This design was run with modified .lib files in place of the original ASAP7 PDK's. Gate delays, capacitances and power were changed (see the excerpt below), so these are not the results of the original ASAP7. The PDK's .lef, .gds and wire RC files are unchanged.

$ cat src/rtl/lifo_stack.sv
// -----------------------------------------------------------------------------
// lifo_stack
//   Single-clock LIFO stack used by the control path to save and restore
//   return addresses and context.
//
//   Features:
//   - registered top-of-stack output
//   - occupancy count
//   - push and pop in the same cycle (replace-top)
//   - synchronous flush
//   - sticky overflow and underflow flags
//
//   Storage is a plain array, which maps to flops or distributed RAM.
//
// Configuration macro:
//   LIFO_DISCARD_OLDEST_EN
//     Defined:   storage is circular, with a bottom pointer. A push while
//                full overwrites the oldest entry and raises overflow.
//     Undefined: storage is linear from index 0. A push while full is
//                rejected and raises overflow.
//
// Parameters:
//   DATA_W     entry width in bits (>= 1)
//   LIFO_SIZE  depth in entries (>= 2, any value)
//
// Ports:
//   clk        rising-edge clock
//   reset      asynchronous reset, active low
//   push       write datain onto the stack
//   pop        remove the top entry
//   clear      synchronous flush of all entries (flags untouched)
//   err_clr    clear the sticky overflow/underflow flags
//   datain     data to push
//   dataout    registered top of stack, 0 when empty
//   val        stack non-empty (dataout valid)
//   full       count == LIFO_SIZE
//   count      number of stored entries
//   overflow   sticky: push while full
//   underflow  sticky: pop while empty
// -----------------------------------------------------------------------------
module lifo_stack #(
    parameter int DATA_W    = 10,
    parameter int LIFO_SIZE = 6
) (
    input  logic                           clk,
    input  logic                           reset,
    input  logic                           push,
    input  logic                           pop,
    input  logic                           clear,
    input  logic                           err_clr,
    input  logic [DATA_W-1:0]              datain,
    output logic [DATA_W-1:0]              dataout,
    output logic                           val,
    output logic                           full,
    output logic [$clog2(LIFO_SIZE+1)-1:0] count,
    output logic                           overflow,
    output logic                           underflow
);

    localparam int CNT_W = $clog2(LIFO_SIZE + 1);
    // Physical index width. This is never wider than CNT_W.
    localparam int IDX_W = $clog2(LIFO_SIZE);

    localparam logic [CNT_W-1:0] SIZE_C = CNT_W'(LIFO_SIZE);
    localparam logic [CNT_W:0]   SIZE_X = (CNT_W + 1)'(LIFO_SIZE);
    localparam logic [CNT_W-1:0] ONE_C  = CNT_W'(1);
    localparam logic [CNT_W-1:0] TWO_C  = CNT_W'(2);

    // -------------------------------------------------------------------------
    // Map a logical stack position to a physical slot.
    //   offset 0 = oldest entry
    //   off <= LIFO_SIZE and base < LIFO_SIZE, so one conditional subtract
    //   is enough for the wrap.
    //   One extra bit is kept so that base + off cannot overflow before
    //   the wrap is applied.
    // -------------------------------------------------------------------------
    function automatic logic [IDX_W-1:0] phys_idx(
        input logic [IDX_W-1:0] base,
        input logic [CNT_W-1:0] off
    );
        logic [CNT_W:0] sum;
        sum = (CNT_W + 1)'(base) + {1'b0, off};
        if (sum >= SIZE_X) begin
            sum = sum - SIZE_X;
        end
        return IDX_W'(sum);
    endfunction

    logic [DATA_W-1:0] mem [LIFO_SIZE];

    logic [IDX_W-1:0]  bot;
    logic [CNT_W-1:0]  count_next;
    logic [DATA_W-1:0] dout_next;
    logic              ovf_next;
    logic              udf_next;
    logic              wr_en;
    logic [IDX_W-1:0]  wr_idx;
    logic [IDX_W-1:0]  rd_idx;

    assign val  = (count != '0);
    assign full = (count == SIZE_C);

    // Slot holding the entry that becomes the new top after a pop.
    // The value is only meaningful when count >= 2.
    assign rd_idx = phys_idx(bot, count - TWO_C);

`ifdef LIFO_DISCARD_OLDEST_EN
    localparam logic [IDX_W-1:0] BOT_LAST = IDX_W'(LIFO_SIZE - 1);
    logic [IDX_W-1:0] bot_next;
`else
    // Linear storage always starts at slot 0.
    assign bot = '0;
`endif

    // -------------------------------------------------------------------------
    // Next-state decode.
    // Priority order: clear, then push&pop, then push, then pop.
    // -------------------------------------------------------------------------
    always_comb begin
        count_next = count;
        dout_next  = dataout;
        // err_clr drops the flags. A new error raised below on the same edge
        // overrides this.
        ovf_next   = err_clr ? 1'b0 : overflow;
        udf_next   = err_clr ? 1'b0 : underflow;
        wr_en      = 1'b0;
        wr_idx     = phys_idx(bot, count);
`ifdef LIFO_DISCARD_OLDEST_EN
        bot_next   = bot;
`endif

        if (clear) begin
            count_next = '0;
            dout_next  = '0;
        end else if (push && pop) begin
            // Replace the top entry in place. On an empty stack this is
            // a no-op.
            if (count != '0) begin
                wr_en     = 1'b1;
                wr_idx    = phys_idx(bot, count - ONE_C);
                dout_next = datain;
            end
        end else if (push) begin
            if (!full) begin
                wr_en      = 1'b1;
                count_next = count + ONE_C;
                dout_next  = datain;
            end else begin
                ovf_next = 1'b1;
`ifdef LIFO_DISCARD_OLDEST_EN
                // When full, the slot one past the top is the oldest entry.
                // Overwrite it and advance the bottom pointer.
                wr_en     = 1'b1;
                wr_idx    = bot;
                bot_next  = (bot == BOT_LAST) ? '0 : bot + 1'b1;
                dout_next = datain;
`endif
            end
        end else if (pop) begin
            if (count >= TWO_C) begin
                count_next = count - ONE_C;
                dout_next  = mem[rd_idx];
            end else if (count == ONE_C) begin
                count_next = '0;
                dout_next  = '0;
            end else begin
                udf_next = 1'b1;
            end
        end
    end

    // -------------------------------------------------------------------------
    // State registers
    // -------------------------------------------------------------------------
    always_ff @(posedge clk or negedge reset) begin
        if (!reset) begin
            count     <= '0;
            dataout   <= '0;
            overflow  <= 1'b0;
            underflow <= 1'b0;
        end else begin
            count     <= count_next;
            dataout   <= dout_next;
            overflow  <= ovf_next;
            underflow <= udf_next;
        end
    end

`ifdef LIFO_DISCARD_OLDEST_EN
    always_ff @(posedge clk or negedge reset) begin
        if (!reset) begin
            bot <= '0;
        end else begin
            bot <= bot_next;
        end
    end
`endif

    // Storage array. It is not reset; count alone decides which slots are
    // live.
    always_ff @(posedge clk) begin
        if (wr_en) begin
            mem[wr_idx] <= datain;
        end
    end

endmodule

$ cat config.mk
export PLATFORM = asap7
export DESIGN_NAME = lifo_stack
export DESIGN_NICKNAME = d
export VERILOG_FILES = /design/src/rtl/lifo_stack.sv
export SDC_FILE = /design/constraint.sdc
export NUM_CORES = 1
export LEC_CHECK = 0
export ABC_AREA = 1
export BUFFER_PORTS_ARGS = -buffer_cell BUFx4_ASAP7_75t_R
export CAP_MARGIN = 20
export CELL_PAD_IN_SITES_DETAIL_PLACEMENT = 1
export CELL_PAD_IN_SITES_GLOBAL_PLACEMENT = 1
export CORE_MARGIN = 1.5
export CORE_UTILIZATION = 50
export CORNER = WC
export CTS_BUF_LIST = BUFx4_ASAP7_75t_R
export DETAILED_ROUTE_END_ITERATION = 12
export HOLD_SLACK_MARGIN = 6.0
export PLACE_DENSITY = 0.8
export SYNTH_ARGS = -nofsm -noshare
export SYNTH_HDL_FRONTEND = slang
export SYNTH_SLANG_ARGS = --single-unit
export WC_NLDM_LIB_FILES = /design/modified/asap7sc7p5t_AO_RVT_SS_nldm_211120.lib /design/modified/asap7sc7p5t_INVBUF_RVT_SS_nldm_220122.lib /design/modified/asap7sc7p5t_OA_RVT_SS_nldm_211120.lib /design/modified/asap7sc7p5t_SIMPLE_RVT_SS_nldm_211120.lib /design/modified/asap7sc7p5t_SEQ_RVT_SS_nldm_220123.lib
$ cat constraint.sdc
# times in ps, capacitances in fF
create_clock -name clk -period 850 [get_ports clk]
set_input_delay 0 -clock clk [delete_from_list [all_inputs] [get_ports clk]]
set_output_delay 0 -clock clk [all_outputs]
set_load 0.5 [all_outputs]
$ cat asap7_excerpts/config.mk
# Excerpt of asap7/config.mk
# A value set with ?= is a default, which the design's own settings replace.
export DONT_USE_CELLS          = *x1p*_ASAP7* *xp*_ASAP7*
export DONT_USE_CELLS          += SDF* ICG*
export IO_PLACER_H             ?= M4
export IO_PLACER_V             ?= M5
export MIN_ROUTING_LAYER       ?= M2
export MIN_CLK_ROUTING_LAYER   ?= M4
export MAX_ROUTING_LAYER       ?= M7
$ cat asap7_excerpts/tech.lef
# Excerpt of asap7/lef/asap7_tech_1x_201209.lef
LAYER M2
  TYPE ROUTING ;
  DIRECTION HORIZONTAL ;
  WIDTH 0.018 ;
  PITCH 0.045 0.036 ;
END M2
LAYER M3
  TYPE ROUTING ;
  DIRECTION VERTICAL ;
  PITCH 0.036 ;
  WIDTH 0.018 ;
END M3
LAYER M4
  TYPE ROUTING ;
  DIRECTION HORIZONTAL ;
  PITCH 0.048 ;
  WIDTH 0.024 ;
END M4
LAYER M5
  TYPE ROUTING ;
  DIRECTION VERTICAL ;
  PITCH 0.048 ;
  WIDTH 0.024 ;
END M5
LAYER M6
  TYPE ROUTING ;
  DIRECTION HORIZONTAL ;
  PITCH 0.064 ;
  WIDTH 0.032 ;
END M6
LAYER M7
  TYPE ROUTING ;
  DIRECTION VERTICAL ;
  PITCH 0.064 ;
  WIDTH 0.032 ;
  TYPE ROUTING ;
  DIRECTION VERTICAL ;
END M7
# Excerpt of asap7/lef/asap7sc7p5t_28_R_1x_220121a.lef
SITE asap7sc7p5t
  CLASS CORE ;
  SIZE 0.054 BY 0.270 ;
END asap7sc7p5t
$ cat asap7_excerpts/setRC.tcl
# Excerpt of asap7/setRC.tcl
# kohm/um and fF/um, for estimates until the routed wires are extracted.
set_layer_rc -layer M2 -resistance 4.62311E-02 -capacitance 1.84542E-01
set_layer_rc -layer M3 -resistance 3.63251E-02 -capacitance 1.53955E-01
set_layer_rc -layer M4 -resistance 2.03083E-02 -capacitance 1.89434E-01
set_layer_rc -layer M5 -resistance 1.93005E-02 -capacitance 1.71593E-01
set_layer_rc -layer M6 -resistance 1.18619E-02 -capacitance 1.76146E-01
set_layer_rc -layer M7 -resistance 1.25311E-02 -capacitance 1.47030E-01
set_wire_rc -signal -resistance 3.23151E-02 -capacitance 1.73323E-01
set_wire_rc -clock -resistance 5.13971E-02 -capacitance 1.44549E-01
$ cat asap7_excerpts/modified/cells.lib
/* Modified .lib (not the original ASAP7 values) */
/* An excerpt, not the whole library; the values are the modified ones that the flow read. Cells:
   for some kinds of gate, the type with the most total area after synthesis of the first run. It
   also covers part of the worst setup path after layout of the first run. Some of that path's arcs
   have their delay table, with only the index points near the path's slews and loads. The other
   tables are samples, cut to their first index points. Units and nominal conditions, the same in
   each file, are given once. Other cells, attributes and tables are omitted. */
/* /design/modified/asap7sc7p5t_AO_RVT_SS_nldm_211120.lib (modified) */
library (asap7sc7p5t_AO_RVT_SS_nldm_211120) {
  delay_model : table_lookup;
  capacitive_load_unit (1,ff);
  leakage_power_unit : "1pW";
  time_unit : "1ps";
  voltage_unit : "1V";
  input_threshold_pct_fall : 50;
  input_threshold_pct_rise : 50;
  nom_voltage : 0.63;
  output_threshold_pct_fall : 50;
  output_threshold_pct_rise : 50;
  slew_lower_threshold_pct_fall : 10;
  slew_lower_threshold_pct_rise : 10;
  slew_upper_threshold_pct_fall : 90;
  slew_upper_threshold_pct_rise : 90;
  lu_table_template (delay_template_7x7_x1) {
    variable_1 : input_net_transition;
    variable_2 : total_output_net_capacitance;
  }
  power_lut_template (power_template_7x7_x1) {
    variable_1 : input_transition_time;
    variable_2 : total_output_net_capacitance;
  }
  cell (AOI21x1_ASAP7_75t_R) {
    area : 0.11664;
    leakage_power () {
      value : 1682.16;
    }
    pin (Y) {
      direction : output;
      function : "(!A1 * !B) + (!A2 * !B)";
      timing () {
        related_pin : "A1";
        timing_sense : negative_unate;
        timing_type : combinational;
        cell_rise (delay_template_7x7_x1) {
          index_1 ("5, 10, 20");
          index_2 ("0.36, 0.72, 1.44");
          values ( \
            "17.8259, 21.464, 28.469", \
            "19.5854, 23.2501, 30.3564", \
            "22.9154, 26.759, 33.9028" \
          );
        }
      }
      internal_power () {
        related_pin : "B";
        when : "(!A1 * !A2)";
        rise_power (power_template_7x7_x1) {
          index_1 ("5, 10, 20");
          index_2 ("0.36, 0.72, 1.44");
          values ( \
            "0.17858, 0.180767, 0.182894", \
            "0.175503, 0.176662, 0.179672", \
            "0.171951, 0.173093, 0.174422" \
          );
        }
      }
    }
    pin (A1) {
      direction : input;
      capacitance : 0.998566;
      rise_capacitance : 0.990186;
      fall_capacitance : 0.998566;
    }
    pin (A2) {
      direction : input;
      capacitance : 0.858791;
      rise_capacitance : 0.858791;
      fall_capacitance : 0.85661;
    }
    pin (B) {
      direction : input;
      capacitance : 1.03436;
      rise_capacitance : 1.03436;
      fall_capacitance : 1.03231;
    }
  }
}
/* /design/modified/asap7sc7p5t_INVBUF_RVT_SS_nldm_220122.lib (modified) */
library (asap7sc7p5t_INVBUF_RVT_SS_nldm_211120) {
  lu_table_template (delay_template_7x7_x1) {
    variable_1 : input_net_transition;
    variable_2 : total_output_net_capacitance;
  }
  cell (BUFx2_ASAP7_75t_R) {
    area : 0.0729;
    leakage_power () {
      value : 1659.59;
    }
    pin (Y) {
      direction : output;
      function : "A";
    }
    pin (A) {
      direction : input;
      capacitance : 0.471045;
      rise_capacitance : 0.471045;
      fall_capacitance : 0.470929;
    }
  }
  cell (BUFx3_ASAP7_75t_R) {
    area : 0.08748;
    pin (Y) {
      direction : output;
      function : "A";
      timing () {
        related_pin : "A";
        timing_sense : positive_unate;
        timing_type : combinational;
        cell_fall (delay_template_7x7_x1) {
          index_1 ("40, 80");
          index_2 ("23.04, 46.08");
          values ( \
            "89.1252, 133.564", \
            "102.809, 146.832" \
          );
        }
      }
    }
    pin (A) {
      direction : input;
      capacitance : 0.546568;
      rise_capacitance : 0.54652;
      fall_capacitance : 0.546568;
    }
  }
  cell (INVx1_ASAP7_75t_R) {
    area : 0.04374;
    leakage_power () {
      value : 636.442;
    }
    pin (Y) {
      direction : output;
      function : "!A";
      timing () {
        related_pin : "A";
        timing_sense : negative_unate;
        timing_type : combinational;
        cell_rise (delay_template_7x7_x1) {
          index_1 ("5, 10");
          index_2 ("0.72, 1.44");
          values ( \
            "17.5868, 25.8832", \
            "20.7187, 29.0724" \
          );
        }
      }
    }
    pin (A) {
      direction : input;
      capacitance : 0.480376;
      rise_capacitance : 0.480376;
      fall_capacitance : 0.479833;
    }
  }
}
/* /design/modified/asap7sc7p5t_OA_RVT_SS_nldm_211120.lib (modified) */
library (asap7sc7p5t_OA_RVT_SS_nldm_211120) {
  lu_table_template (delay_template_7x7_x1) {
    variable_1 : input_net_transition;
    variable_2 : total_output_net_capacitance;
  }
  cell (OAI21x1_ASAP7_75t_R) {
    area : 0.11664;
    leakage_power () {
      value : 1909.21;
    }
    pin (Y) {
      direction : output;
      function : "(!A1 * !A2) + (!B)";
      timing () {
        related_pin : "A1";
        timing_sense : negative_unate;
        timing_type : combinational;
        cell_fall (delay_template_7x7_x1) {
          index_1 ("40, 80, 160");
          index_2 ("1.44, 2.88, 5.76");
          values ( \
            "29.8207, 39.7066, 57.1817", \
            "38.3532, 50.4569, 70.4734", \
            "50.0024, 66.0933, 91.5048" \
          );
        }
      }
    }
    pin (A1) {
      direction : input;
      capacitance : 1.01796;
      rise_capacitance : 1.01796;
      fall_capacitance : 1.0083;
    }
    pin (A2) {
      direction : input;
      capacitance : 0.865623;
      rise_capacitance : 0.865623;
      fall_capacitance : 0.863774;
    }
    pin (B) {
      direction : input;
      capacitance : 1.15588;
      rise_capacitance : 1.15497;
      fall_capacitance : 1.15588;
    }
  }
}
/* /design/modified/asap7sc7p5t_SIMPLE_RVT_SS_nldm_211120.lib (modified) */
library (asap7sc7p5t_SIMPLE_RVT_SS_nldm_211120) {
  lu_table_template (delay_template_7x7_x1) {
    variable_1 : input_net_transition;
    variable_2 : total_output_net_capacitance;
  }
  power_lut_template (power_template_7x7_x1) {
    variable_1 : input_transition_time;
    variable_2 : total_output_net_capacitance;
  }
  cell (AND3x1_ASAP7_75t_R) {
    area : 0.08748;
    leakage_power () {
      value : 1417.33;
    }
    pin (Y) {
      direction : output;
      function : "(A * B * C)";
      timing () {
        related_pin : "A";
        timing_sense : positive_unate;
        timing_type : combinational;
        cell_rise (delay_template_7x7_x1) {
          index_1 ("5, 10, 20");
          index_2 ("0.72, 1.44");
          values ( \
            "45.9555, 54.3154", \
            "47.6901, 56.0008", \
            "51.6664, 60.0015" \
          );
        }
      }
    }
    pin (A) {
      direction : input;
      capacitance : 0.559641;
      rise_capacitance : 0.557987;
      fall_capacitance : 0.559641;
    }
    pin (B) {
      direction : input;
      capacitance : 0.521356;
      rise_capacitance : 0.521356;
      fall_capacitance : 0.512024;
    }
    pin (C) {
      direction : input;
      capacitance : 0.52055;
      rise_capacitance : 0.52055;
      fall_capacitance : 0.509415;
    }
  }
  cell (NAND2x1_ASAP7_75t_R) {
    area : 0.08748;
    pin (Y) {
      direction : output;
      function : "(!A) + (!B)";
      timing () {
        related_pin : "A";
        timing_sense : negative_unate;
        timing_type : combinational;
        cell_rise (delay_template_7x7_x1) {
          index_1 ("40, 80, 160");
          index_2 ("0.72, 1.44");
          values ( \
            "39.4891, 47.5126", \
            "53.318, 64.2691", \
            "72.4315, 87.456" \
          );
        }
      }
    }
    pin (A) {
      direction : input;
      capacitance : 0.934148;
      rise_capacitance : 0.934148;
      fall_capacitance : 0.901344;
    }
    pin (B) {
      direction : input;
      capacitance : 0.933688;
      rise_capacitance : 0.933596;
      fall_capacitance : 0.933688;
    }
  }
  cell (NAND2x2_ASAP7_75t_R) {
    area : 0.1458;
    leakage_power () {
      value : 1448.25;
    }
    pin (Y) {
      direction : output;
      function : "(!A) + (!B)";
    }
    pin (A) {
      direction : input;
      capacitance : 1.80913;
      rise_capacitance : 1.80913;
      fall_capacitance : 1.74763;
    }
    pin (B) {
      direction : input;
      capacitance : 1.93006;
      rise_capacitance : 1.93006;
      fall_capacitance : 1.92773;
    }
  }
  cell (NOR2x1_ASAP7_75t_R) {
    area : 0.08748;
    leakage_power () {
      value : 703.316;
    }
    pin (Y) {
      direction : output;
      function : "(!A * !B)";
      timing () {
        related_pin : "B";
        timing_sense : negative_unate;
        timing_type : combinational;
        cell_rise (delay_template_7x7_x1) {
          index_1 ("20, 40, 80");
          index_2 ("0.72, 1.44, 2.88");
          values ( \
            "18.8257, 24.2217, 34.9081", \
            "23.3622, 30.6226, 42.1347", \
            "28.9746, 38.5236, 54.1067" \
          );
        }
      }
      internal_power () {
        related_pin : "B";
        rise_power (power_template_7x7_x1) {
          index_1 ("5, 10");
          index_2 ("0.72, 1.44");
          values ( \
            "0.128925, 0.130802", \
            "0.125469, 0.127719" \
          );
        }
      }
    }
    pin (A) {
      direction : input;
      capacitance : 1.10944;
      rise_capacitance : 1.07745;
      fall_capacitance : 1.10944;
    }
    pin (B) {
      direction : input;
      capacitance : 1.12767;
      rise_capacitance : 1.12767;
      fall_capacitance : 1.12564;
    }
  }
  cell (OR2x2_ASAP7_75t_R) {
    area : 0.08748;
    leakage_power () {
      value : 993.676;
    }
    pin (Y) {
      direction : output;
      function : "(A) + (B)";
      timing () {
        related_pin : "A";
        timing_sense : positive_unate;
        timing_type : combinational;
        cell_rise (delay_template_7x7_x1) {
          index_1 ("5, 10, 20");
          index_2 ("1.44, 2.88, 5.76");
          values ( \
            "43.9978, 52.9474, 69.1453", \
            "47.1739, 56.115, 72.3639", \
            "53.1919, 62.1099, 78.3198" \
          );
        }
      }
    }
    pin (A) {
      direction : input;
      capacitance : 0.463573;
      rise_capacitance : 0.45535;
      fall_capacitance : 0.463573;
    }
    pin (B) {
      direction : input;
      capacitance : 0.477085;
      rise_capacitance : 0.477085;
      fall_capacitance : 0.476099;
    }
  }
  cell (TIEHIx1_ASAP7_75t_R) {
    area : 0.04374;
    leakage_power () {
      value : 0.744823;
    }
    pin (H) {
      direction : output;
      function : "1";
    }
  }
  cell (XOR2x2_ASAP7_75t_R) {
    area : 0.16038;
    leakage_power () {
      value : 2830.72;
    }
    pin (Y) {
      direction : output;
      function : "(A * !B) + (!A * B)";
      timing () {
        related_pin : "A";
        timing_sense : positive_unate;
        timing_type : combinational;
        when : "!B";
        cell_rise (delay_template_7x7_x1) {
          index_1 ("5, 10, 20");
          index_2 ("1.44, 2.88");
          values ( \
            "47.947, 56.8092", \
            "50.0611, 58.9044", \
            "53.7031, 62.5461" \
          );
        }
      }
    }
    pin (A) {
      direction : input;
      capacitance : 0.855728;
      rise_capacitance : 0.791342;
      fall_capacitance : 0.855728;
    }
    pin (B) {
      direction : input;
      capacitance : 0.910168;
      rise_capacitance : 0.910168;
      fall_capacitance : 0.902084;
    }
  }
}
/* /design/modified/asap7sc7p5t_SEQ_RVT_SS_nldm_220123.lib (modified) */
library (asap7sc7p5t_SEQ_RVT_SS_nldm_220123) {
  lu_table_template (delay_template_7x7) {
    variable_1 : input_net_transition;
    variable_2 : total_output_net_capacitance;
  }
  power_lut_template (passive_power_template_7x1) {
    variable_1 : input_transition_time;
  }
  cell (DFFASRHQNx1_ASAP7_75t_R) {
    area : 0.37908;
    pin (QN) {
      direction : output;
      function : "IQN";
      timing () {
        related_pin : "CLK";
        timing_sense : non_unate;
        timing_type : rising_edge;
        cell_rise (delay_template_7x7) {
          index_1 ("40, 80");
          index_2 ("2.88, 5.76");
          values ( \
            "142.381, 171.4", \
            "156.554, 185.572" \
          );
        }
      }
    }
    pin (CLK) {
      direction : input;
      capacitance : 0.390584;
      rise_capacitance : 0.390584;
      fall_capacitance : 0.390056;
    }
    pin (D) {
      direction : input;
      capacitance : 0.47503;
      rise_capacitance : 0.47503;
      fall_capacitance : 0.469524;
    }
    pin (RESETN) {
      direction : input;
      capacitance : 0.633622;
      rise_capacitance : 0.633622;
      fall_capacitance : 0.630959;
    }
    pin (SETN) {
      direction : input;
      capacitance : 0.923769;
      rise_capacitance : 0.923769;
      fall_capacitance : 0.92331;
    }
    ff (IQN,IQNN) {
      clear : "!SETN";
      clocked_on : "CLK";
      next_state : "!D";
      preset : "!RESETN";
    }
  }
  cell (DFFHQNx1_ASAP7_75t_R) {
    area : 0.2916;
    leakage_power () {
      value : 1763.01;
    }
    pin (QN) {
      direction : output;
      function : "IQN";
    }
    pin (CLK) {
      direction : input;
      capacitance : 0.401974;
      rise_capacitance : 0.40191;
      fall_capacitance : 0.401974;
      internal_power () {
        when : "(!D * !QN)";
        fall_power (passive_power_template_7x1) {
          index_1 ("5, 10, 20");
          values ( \
            "0.270781, 0.269519, 0.267061" \
          );
        }
      }
    }
    pin (D) {
      direction : input;
      capacitance : 0.472253;
      rise_capacitance : 0.472253;
      fall_capacitance : 0.466791;
    }
    ff (IQN,IQNN) {
      clocked_on : "CLK";
      next_state : "!D";
    }
  }
}
Results with the modified .lib:
The excerpt's cells in the synthesized netlist of the first run
- cells by type (cell type ; count ; area of all instances (um2)):
    DFFHQNx1 ; 60 ; 17.496
    NOR2x1 ; 150 ; 13.122
    AOI21x1 ; 84 ; 9.798
    DFFASRHQNx1 ; 15 ; 5.686
    OAI21x1 ; 39 ; 4.549
    INVx1 ; 81 ; 3.543
    BUFx2 ; 31 ; 2.260
    NAND2x2 ; 9 ; 1.312
    NAND2x1 ; 14 ; 1.225
    AND3x1 ; 11 ; 0.962
    BUFx3 ; 3 ; 0.262
    XOR2x2 ; 1 ; 0.160
    OR2x2 ; 1 ; 0.087
    TIEHIx1 ; 1 ; 0.044
    types not in the excerpt (18) ; 69 ; 8.384
    all cells ; 569 ; 68.890

Worst setup path after layout of the first run, arc by arc
Loads are pin plus wire capacitance. Wire resistance can move a delay away from a plain table lookup.
- path type: register to register
- launch clock arrival: 112.1 ps
- arcs (cell type ; pins ; edge in and out ; wire delay to the input (ps) ; input slew (ps) ; fanout ; output load (fF) ; arc delay (ps) ; output arrival (ps)):
    DFFASRHQNx1 ; CLK to QN ; rise to rise ; 0.0 ; 42.6 ; 3 ; 4.16 ; 155.9 ; 268.0
    BUFx6f ; A to Y ; rise to rise ; 0.3 ; 106.4 ; 44 ; 44.03 ; 102.0 ; 370.4
    OAI21x1 ; A1 to Y ; rise to fall ; 8.8 ; 148.8 ; 2 ; 1.83 ; 52.5 ; 431.7
    NAND2x1 ; A to Y ; fall to rise ; 0.2 ; 64.9 ; 1 ; 0.95 ; 51.2 ; 483.1
    OAI21x1 ; A2 to Y ; rise to fall ; 0.1 ; 53.3 ; 2 ; 4.02 ; 50.7 ; 533.9
    BUFx3 ; A to Y ; fall to fall ; 0.8 ; 69.0 ; 22 ; 27.25 ; 103.4 ; 638.1
    NAND2x2 ; A to Y ; fall to rise ; 3.0 ; 126.5 ; 10 ; 14.05 ; 144.9 ; 786.0
    NOR2x1 ; B to Y ; rise to fall ; 3.3 ; 193.5 ; 1 ; 1.19 ; 55.4 ; 844.7
    NOR2x1 ; B to Y ; fall to rise ; 0.1 ; 57.8 ; 1 ; 0.88 ; 27.7 ; 872.5
- data arrival time: 872.6 ps
- required time: 933.2 ps
- setup slack: 60.6 ps

Results with the modified .lib:
==> flow_summary.json, run 1 <==
{
  "status": "completed",
  "postLayoutCellArea_um2": 77.0,
  "start_util_pct": 50.6,
  "critical_path_class": "flop to flop",
  "ys_ff_latch": 75,
  "cts_sinks": 75,
  "clockPowerShare_pct": 17.4,
  "grtUsageTotal_pct": 8.77,
  "grt_start_max_net_pins": 45,
  "startpoint_type": "flop",
  "cts_resized": 0,
  "grt_pass1_wl_um": 2360,
  "synth-async-reset-ratio_pct": 20.0,
  "synth_area_um2": 68.9,
  "worst-endpoint-required_ps": 933,
  "p_seq_share_pct": 36.0,
  "critPathMaxStageDelay_ps": 156,
  "crit_buf_inv": 2,
  "hold_path.class": "input port to flop",
  "synthDominantCellAreaShare_pct": 25.4,
  "gp_congestion": 0.528,
  "ir_drop_mv": 1.15,
  "tns_ps": 0,
  "crit_chain": "BUFx6f > OAI21x1 > NAND2x1 > OAI21x1 > BUFx3 > NAND2x2 > NOR2x1 > NOR2x1",
  "worst_path_dominant_cell_family": "simple AND/OR/NAND/NOR gates",
  "switching_share_pct": 46.7,
  "root_buffer": "BUFx4",
  "cp.arrival_ps": 873,
  "syn_avg_cell_area_um2": 0.121,
  "wl_m2_um": 588,
  "p_per_area_mw_per_mm2": 3360,
  "antenna_cells": 0,
  "wl_per_cell_um": 2.05,
  "clk_path_buf_depth": 2,
  "synthCells": 569,
  "post_drt_via_cell_ratio": 6.54,
  "cts_tree": "done",
  "finClkSkew_ps": 6.61,
  "synth_commonest_cells": "NOR2x1 (150), AOI21x1 (84), INVx1 (81), DFFHQNx1 (60), OAI21x1 (39)",
  "rr_worst_depth": 8,
  "finalHoldViolCount": 0,
  "fmax_ghz": 1.27,
  "h-tree-depth": 3,
  "dpl-instance-area_um2": 73.2,
  "worstHoldPathCells": 5,
  "maxCapViolations": 0,
  "dr_wl_m3_um": 763,
  "grt_pass1_vias": 4550,
  "synth_ff_type": "DFFHQNx1",
  "wl_um": 1490,
  "die_w_um": 14.7,
  "drive_gt1_share_pct": 21.8,
  "setup_viol_count_final": 0,
  "ys_seq_area_share_pct": 33.7,
  "drv_slew": 0,
  "end_kind": "flop",
  "final_nets": 649,
  "vias": 4735,
  "design.portCount": 33,
  "io_buffers": 32,
  "drt_pass1_iterations": 2,
  "worstMarginPinSlew_ps": 253,
  "dieArea_um2": 217,
  "crit_cells": 8,
  "switching_power_w": 0.000121,
  "min_period_ps": 789,
  "yosys-top-cells-area": "DFFHQNx1 (25%), NOR2x1 (19%), AOI21x1 (14%)",
  "ant_nets": 0,
  "cts.clk_slew.worst_paths_ps": 44,
  "p_int_w": 0.000137,
  "cpMaxStageDelayCell": "DFFASRHQNx1",
  "drt_iter0_markers": 128,
  "drc": 0,
  "num_rows": 43,
  "yosysWarningCount": 1,
  "cp_max_fo": 44,
  "post-cts-setup-buffers": 0,
  "comb_power_share_pct": 46.6,
  "yosysMostFrequentCell": "NOR2x1",
  "clock_latency_ps": 112,
  "synthToLayoutAreaGrowth_pct": 11.8,
  "cts_buffers": 9,
  "hpwl_um": 1080,
  "synth.distinct_cells": 32,
  "die_h_um": 14.7,
  "rsz0062_at_grt": "false",
  "overflow": 0,
  "synth.largest_area_cell": "DFFHQNx1",
  "dr_wl_m4_um": 108,
  "p_leak_nw": 632,
  "period_share_pct": 92.9,
  "relSlewSlack_pct": 20.9,
  "coreArea_um2": 136
}
-- cell families after synthesis --
family / synth area share [%]
DFF: 33.7
buffers and inverters: 10.9
AOI/OAI and AO/OA: 25.8
and+or+nand+nor: 29.4
other: 0.0635
xor gates and xnor gates: 0.233
-- area by class of cell --
type                            instances  area, um^2
Clock buffer                            9       0.919
Clock inverter                          7       0.510
Fill cell                            1034        59.0
Inverter                               89        4.18
Multi-Input combinational cell        366        38.1
Sequential cell                        75        23.2
Tap cell                               86        2.51
Tie cell                               15       0.656
Timing Repair Buffer                   77        6.90
-- repair_timing --
item / CTS / global route
hold endpoints to repair: 81 / 0
setup endpoints to repair: 0 / 0
hold buffers: 33 / 0
-- flip-flops by register name, indices dropped and copies added, names as in the netlist --
register	cells
mem	60
underflow	1
dataout	10
count	3
overflow	1
-- metrics by stage --
step | total power (W) | worst slack [ps] | util [%] | instances | hold WS [ps]
floorplan | 0.000196 | 238 | - | 583 | -36.7
global placement | 0.000212 | 71.8 | 53.8 | 675 | 10.1
detailed placement | 0.000214 | 67.8 | 53.8 | 675 | 10.3
CTS | 0.000261 | 56.7 | 56.6 | 724 | 9.91
global route | 0.000272 | 23.6 | 56.6 | 724 | 12.2
finish | 0.000259 | 60.6 | 56.6 | 724 | 10.9
-- power by group through the flow --
stage | registers [W] | clock network (W) | logic (W)
floorplan | 0.0000925 | 0 | 0.000103
global placement | 0.0000950 | 0 | 0.000117
detailed placement | 0.0000955 | 0 | 0.000119
CTS | 0.0000934 | 0.0000455 | 0.000122
global route | 0.0000949 | 0.0000479 | 0.000129
finish | 0.0000932 | 0.0000451 | 0.000120
-- layout by cell type, fill, tap and decap left out --
master,count
AND2x2,7
AND3x1,11
AND3x4,1
AO21x1,10
AO32x1,1
AOI21x1,84
AOI22x1,2
BUFx2,33
BUFx3,9
BUFx4,41
BUFx6f,3
DFFASRHQNx1,15
DFFHQNx1,60
INVx1,81
INVx2,3
INVx3,7
INVx4,3
INVx5,2
NAND2x1,14
NAND2x2,9
NAND3x1,1
NOR2x1,150
NOR2x2,7
NOR3x1,9
OA211x2,1
OA21x2,11
OAI21x1,39
OAI22x1,6
OR2x2,1
OR3x1,1
TIEHIx1,15
XOR2x2,1
-- worst min-delay path, stage by stage --
cell and delay (ps):
BUFx2 27, BUFx4 47, AND3x1 39, AOI21x1 24, OAI21x1 22
-- layer usage --
metal  track usage (%)  part of all wire, %
M7                   0                    0
M6                   0                    0
M5                2.13                  1.5
M4                1.75                  7.3
M3                18.5                   51
M2                20.0                   40
-- path summary, 6_finish.rpt --
kind                            start  slack (ps)    endpoint
setup / recovery             count[0]          61   mem[2][0]
hold / removal              datain[5]          11  dataout[5]
setup reg to reg             count[0]          61   mem[2][0]
hold reg to reg            dataout[5]         150  dataout[5]
max in group asynchronous       reset         775    count[1]
min in group asynchronous       reset          31  dataout[9]
No activity file was read; power rests on OpenSTA's default activity.
==> run 2, diff against run 1 <==
- CORE_UTILIZATION: 50 -> 53
- PLACE_DENSITY: 0.8 -> 0.84
- clock period: 850 -> 941 ps (I/O delays scaled with it)
Results with the modified .lib:
==> run 2 against run 1 <==
Net effect: utilization rose by 4.8 points; final cell count decreased by 0.28%; power down 9.5%; critical endpoint is now mem[3][4]; first-iteration DRC count decreased by 52%; clock power is 9.3% lower; largest power group unchanged.
==> flow_summary.json, run 2 (synthesized netlist as in run 1, its figures left out) <==
{
  "critical_path_class": "flop to flop",
  "num_rows": 41,
  "setup_viol_count_final": 0,
  "hpwl_um": 1060,
  "end_kind": "flop",
  "grt_pass1_wl_um": 2390,
  "cp_max_fo": 17,
  "clock_latency_ps": 114,
  "critPathMaxStageDelay_ps": 188,
  "drive_gt1_share_pct": 22.0,
  "p_leak_nw": 631,
  "synthToLayoutAreaGrowth_pct": 11.8,
  "finClkSkew_ps": 7.76,
  "crit_chain": "NAND2x2 > NOR2x2 > NOR2x1 > OAI21x1 > NOR2x2 > NAND2x2 > NOR2x1 > NOR2x1",
  "dr_wl_m3_um": 799,
  "clk_path_buf_depth": 2,
  "min_period_ps": 823,
  "layout_common_cells": "NOR2x1 (150), AOI21x1 (84), INVx1 (81)",
  "cts_resized": 0,
  "coreArea_um2": 126,
  "startpoint_type": "flop",
  "grt_pass1_vias": 4571,
  "grt_start_max_net_pins": 46,
  "cts_tree": "done",
  "cts.clk_slew.worst_paths_ps": 44,
  "use_m4_pct": 2.15,
  "cts_sinks": 75,
  "drt_iter0_markers": 61,
  "maxCapViolations": 0,
  "final_nets": 651,
  "vias": 4715,
  "h-tree-depth": 3,
  "finalHoldViolCount": 0,
  "die_w_um": 14.4,
  "m3_usage_pct": 19.8,
  "io_buffers": 32,
  "design.portCount": 33,
  "timing.critical_path.mode_cell": "NOR2x1",
  "worst_path_dominant_cell_family": "simple AND/OR/NAND/NOR gates",
  "power_w": 0.000234,
  "regMostFlops": "mem",
  "drv_slew": 0,
  "ant_nets": 0,
  "rsz0062_at_grt": "false",
  "root_buffer": "BUFx4",
  "wl_um": 1500,
  "die_h_um": 14.4,
  "setup_ws_ps": 118,
  "post_drt_via_cell_ratio": 6.53,
  "antenna_cells": 0,
  "grtUsageTotal_pct": 9.09,
  "cts_buffers": 9,
  "period_share_pct": 87.5,
  "wl_m2_um": 589,
  "pre_cts_slack_ps": 137,
  "dieArea_um2": 207,
  "dr_wl_m4_um": 81,
  "hold_path.class": "input port to flop",
  "cp.arrival_ps": 908,
  "gp_congestion": 0.529,
  "grt.busiest_layer": "M3",
  "drt_pass1_iterations": 2,
  "fmax_ghz": 1.21,
  "wl_per_cell_um": 2.07,
  "tns_ps": 0,
  "worstMarginPinSlew_ps": 278,
  "status": "completed",
  "drc": 0,
  "ir_drop_mv": 1.35,
  "relSlewSlack_pct": 13.0,
  "top_regs": "mem: 60 flops, dataout: 10 flops, count: 3 flops",
  "start_util_pct": 54.9,
  "overflow": 0,
  "final_common_cell": "NOR2x1",
  "globalRoutem2Util_pct": 19.7,
  "p_per_area_mw_per_mm2": 3040,
  "crit_buf_inv": 0,
  "worst-endpoint-required_ps": 1025,
  "largest_reg_flops": 60,
  "cpMaxStageDelayCell": "DFFASRHQNx1"
}
==> run 2: final cells by class <==
class                      instances  area, um^2
fill                             992        48.5
multi-input combinational        366        38.1
sequential                        75        23.2
timing repair buffer              79        6.97
inverter                          89        4.18
tap                               82        2.39
clock buffer                       9       0.919
tie                               15       0.656
clock inverter                     7       0.569
==> run 2: final timing paths <==
path | end | startpoint | slack (ps) | cells after the start
worst max register to register | mem[3][4] | count[1] | 118 | 8
worst min-delay path | dataout[1] | datain[1] | 18 | 5
max in group asynchronous | dataout[5] | reset | 856 | 6
min in group asynchronous | count[2] | reset | 38 | 6
worst max-delay path | mem[3][4] | count[1] | 118 | 8
worst min register to register | dataout[9] | dataout[9] | 146 | 3
==> run 2: repair_timing <==
action                    in CTS  in global routing
hold endpoints to repair      89                  0
hold buffers                  36                  0
setup buffers                  0                  0
==> run 2: per-layer routing <==
metal  vias to the layer above  part of all wire, %
M6                           0                    0
M5                           0                  1.9
M1                        1887                    -
M2                        2632                   39
M7                           -                    0
M4                          28                  5.4
M3                         168                   53
==> run 2: where the power goes <==
part / switching [W] / internal, W
clock network: 0.0000257 / 0.0000151
logic: 0.0000695 / 0.0000392
registers: 0.0000142 / 0.0000699
==> run 2: worst reg2reg max path, delay by kind of cell (launching register included) <==
kind             cells  stage delay (ps)
AO/OA/AOI/OAI        1               80
flip-flops           1              188
AND/OR/NAND/NOR      7              526
==> run 2: stage by stage <==
step / area, um^2 / hold slack, ps / std cells / util [%]
2_1_floorplan: 69.5 / -36.7 / 583 / -
4_1_cts: 77.0 / 13.7 / 722 / 61.3
5_1_grt: 77.0 / 13.5 / 722 / 61.3
3_3_place_gp: 72.9 / 10.8 / 670 / 58.1
6_report: 77.0 / 18.3 / 722 / 61.3
3_5_place_dp: 72.9 / 12.3 / 670 / 58.1
==> run 3, diff against run 2 <==
- CORE_ASPECT_RATIO: default -> 0.75
Results with the modified .lib:
==> run 3 against run 2 <==
Net effect: power increased by 1.1%; routed wire length increased by 3.2%; sequential share of layout area increased by 0.17 points.
==> flow_summary.json, run 3 (synthesized netlist as in run 1, its figures left out) <==
{
  "status": "completed",
  "h-tree-depth": 3,
  "grt_pass1_wl_um": 2440,
  "postLayoutCellArea_um2": 76.6,
  "startpoint_type": "flop",
  "synthToLayoutAreaGrowth_pct": 11.2,
  "critical_path_class": "flop to flop",
  "period_share_pct": 90.7,
  "p_per_area_mw_per_mm2": 3090,
  "start_util_pct": 54.0,
  "setup_viol_count_final": 0,
  "regMostFlops": "mem",
  "cts_resized": 0,
  "cts.clk_slew.worst_paths_ps": 43,
  "end_kind": "flop",
  "overflow": 0,
  "clock_latency_ps": 113,
  "final-seq-area_um2": 23.2,
  "cts_tree": "done",
  "ir_drop_mv": 1.02,
  "grt_pass1_vias": 4553,
  "p_leak_nw": 625,
  "gp_congestion": 0.553,
  "design.portCount": 33,
  "globalRoutem2Util_pct": 22.3,
  "m3_usage_pct": 19.0,
  "dpl-instance-area_um2": 72.5,
  "clk_path_buf_depth": 2,
  "min_period_ps": 853,
  "finalHoldViolCount": 0,
  "root_buffer": "BUFx4",
  "fmax_ghz": 1.17,
  "grt_start_max_net_pins": 46,
  "drt_pass1_iterations": 2,
  "num_rows": 36,
  "post_drt_via_cell_ratio": 6.76,
  "dieArea_um2": 208,
  "tns_ps": 0,
  "hpwl_um": 1090,
  "largest_reg_flops": 60,
  "drv_slew": 0,
  "num-fill-cells": 1001,
  "cts_sinks": 75,
  "drive_gt1_share_pct": 21.4,
  "wl_um": 1550,
  "grt.busiest_layer": "M2",
  "final_nets": 646,
  "io_buffers": 32,
  "multi_input_area_um2": 38.1,
  "drc": 0,
  "hold_path.class": "input port to flop",
  "final_common_cell": "NOR2x1",
  "use_m4_pct": 2.25,
  "cp.arrival_ps": 938,
  "holdWs_ps": 14.3,
  "maxCapViolations": 0,
  "rsz0062_at_grt": "false",
  "top_regs": "mem: 60 flops, dataout: 10 flops, count: 3 flops",
  "antenna_cells": 0,
  "die_w_um": 16.2,
  "reg2reg_setup_slack_ps": 88,
  "die_h_um": 12.9,
  "layout_common_cells": "NOR2x1 (150), AOI21x1 (84), INVx1 (81)",
  "worst-endpoint-required_ps": 1026,
  "wl_per_cell_um": 2.19,
  "cp_max_fo": 15,
  "finClkSkew_ps": 8.03,
  "vias": 4779,
  "worstMarginPinSlew_ps": 291,
  "relSlewSlack_pct": 9.09,
  "ant_nets": 0,
  "grtUsageTotal_pct": 9.34,
  "cts_buffers": 9,
  "drt_iter0_markers": 93,
  "coreArea_um2": 128
}
==> run 3: routing by layer <==
metal | routed length [um] | share of wire (%)
M6 | 0 | 0
M7 | 0 | 0
M2 | 647 | 42
M4 | 120 | 7.8
M5 | 24 | 1.6
M3 | 754 | 49
==> run 3: final timing paths <==
path | startpoint | end | cells after the start
worst min register to register | dataout[9] | dataout[9] | 3
worst max register to register | count[2] | mem[1][3] | 8
min in group asynchronous | reset | dataout[3] | 6
max in group asynchronous | reset | count[2] | 6
worst max-delay path | count[2] | mem[1][3] | 8
worst min-delay path | push | dataout[5] | 4
==> run 3: what timing repair did <==
item / 4_1_cts / 5_1_grt
setup buffers: 0 / 0
endpoints found under the hold margin: 80 / 0
hold buffers: 32 / 0
==> run 3: power breakdown <==
| part | switching, W | total (W) | internal [W] | leakage [nW] |
|---|---|---|---|---|
| clock | 0.0000268 | 0.0000435 | 0.0000167 | 22.9 |
| combinational | 0.0000701 | 0.000110 | 0.0000390 | 485 |
| sequential | 0.0000139 | 0.0000839 | 0.0000699 | 117 |
==> run 3: final cells by class <==
| type | count | share of cell area [%] |
|---|---|---|
| inverters | 89 | 5.46 |
| tie cells | 15 | 0.857 |
| flip-flops and latches | 75 | 30.3 |
| multi-input cells | 366 | 49.8 |
| repair buffers | 74 | 8.53 |
| clock inverters | 6 | 1.01 |
| well taps | 72 | 2.74 |
| clock buffers | 10 | 1.33 |
==> run 3: through the flow <==
step | setup WS (ps) | power, W | utilization [%] | cells
floorplan | 329 | 0.000177 | - | 583
global placement | 114 | 0.000191 | 56.8 | 659
detailed placement | 101 | 0.000194 | 56.8 | 659
CTS | 95.2 | 0.000238 | 60.0 | 707
global route | 58.8 | 0.000248 | 60.0 | 707
finish | 87.7 | 0.000237 | 60.0 | 707
==> run 3: worst max-delay path, stage by stage (launching register included) <==
cell and delay, ps:
DFFASRHQNx1 214, NAND2x2 87, NOR2x2 42, NOR2x1 46, OAI21x1 73, NOR2x2 109
NAND2x2 161, NOR2x1 59, NOR2x1 25
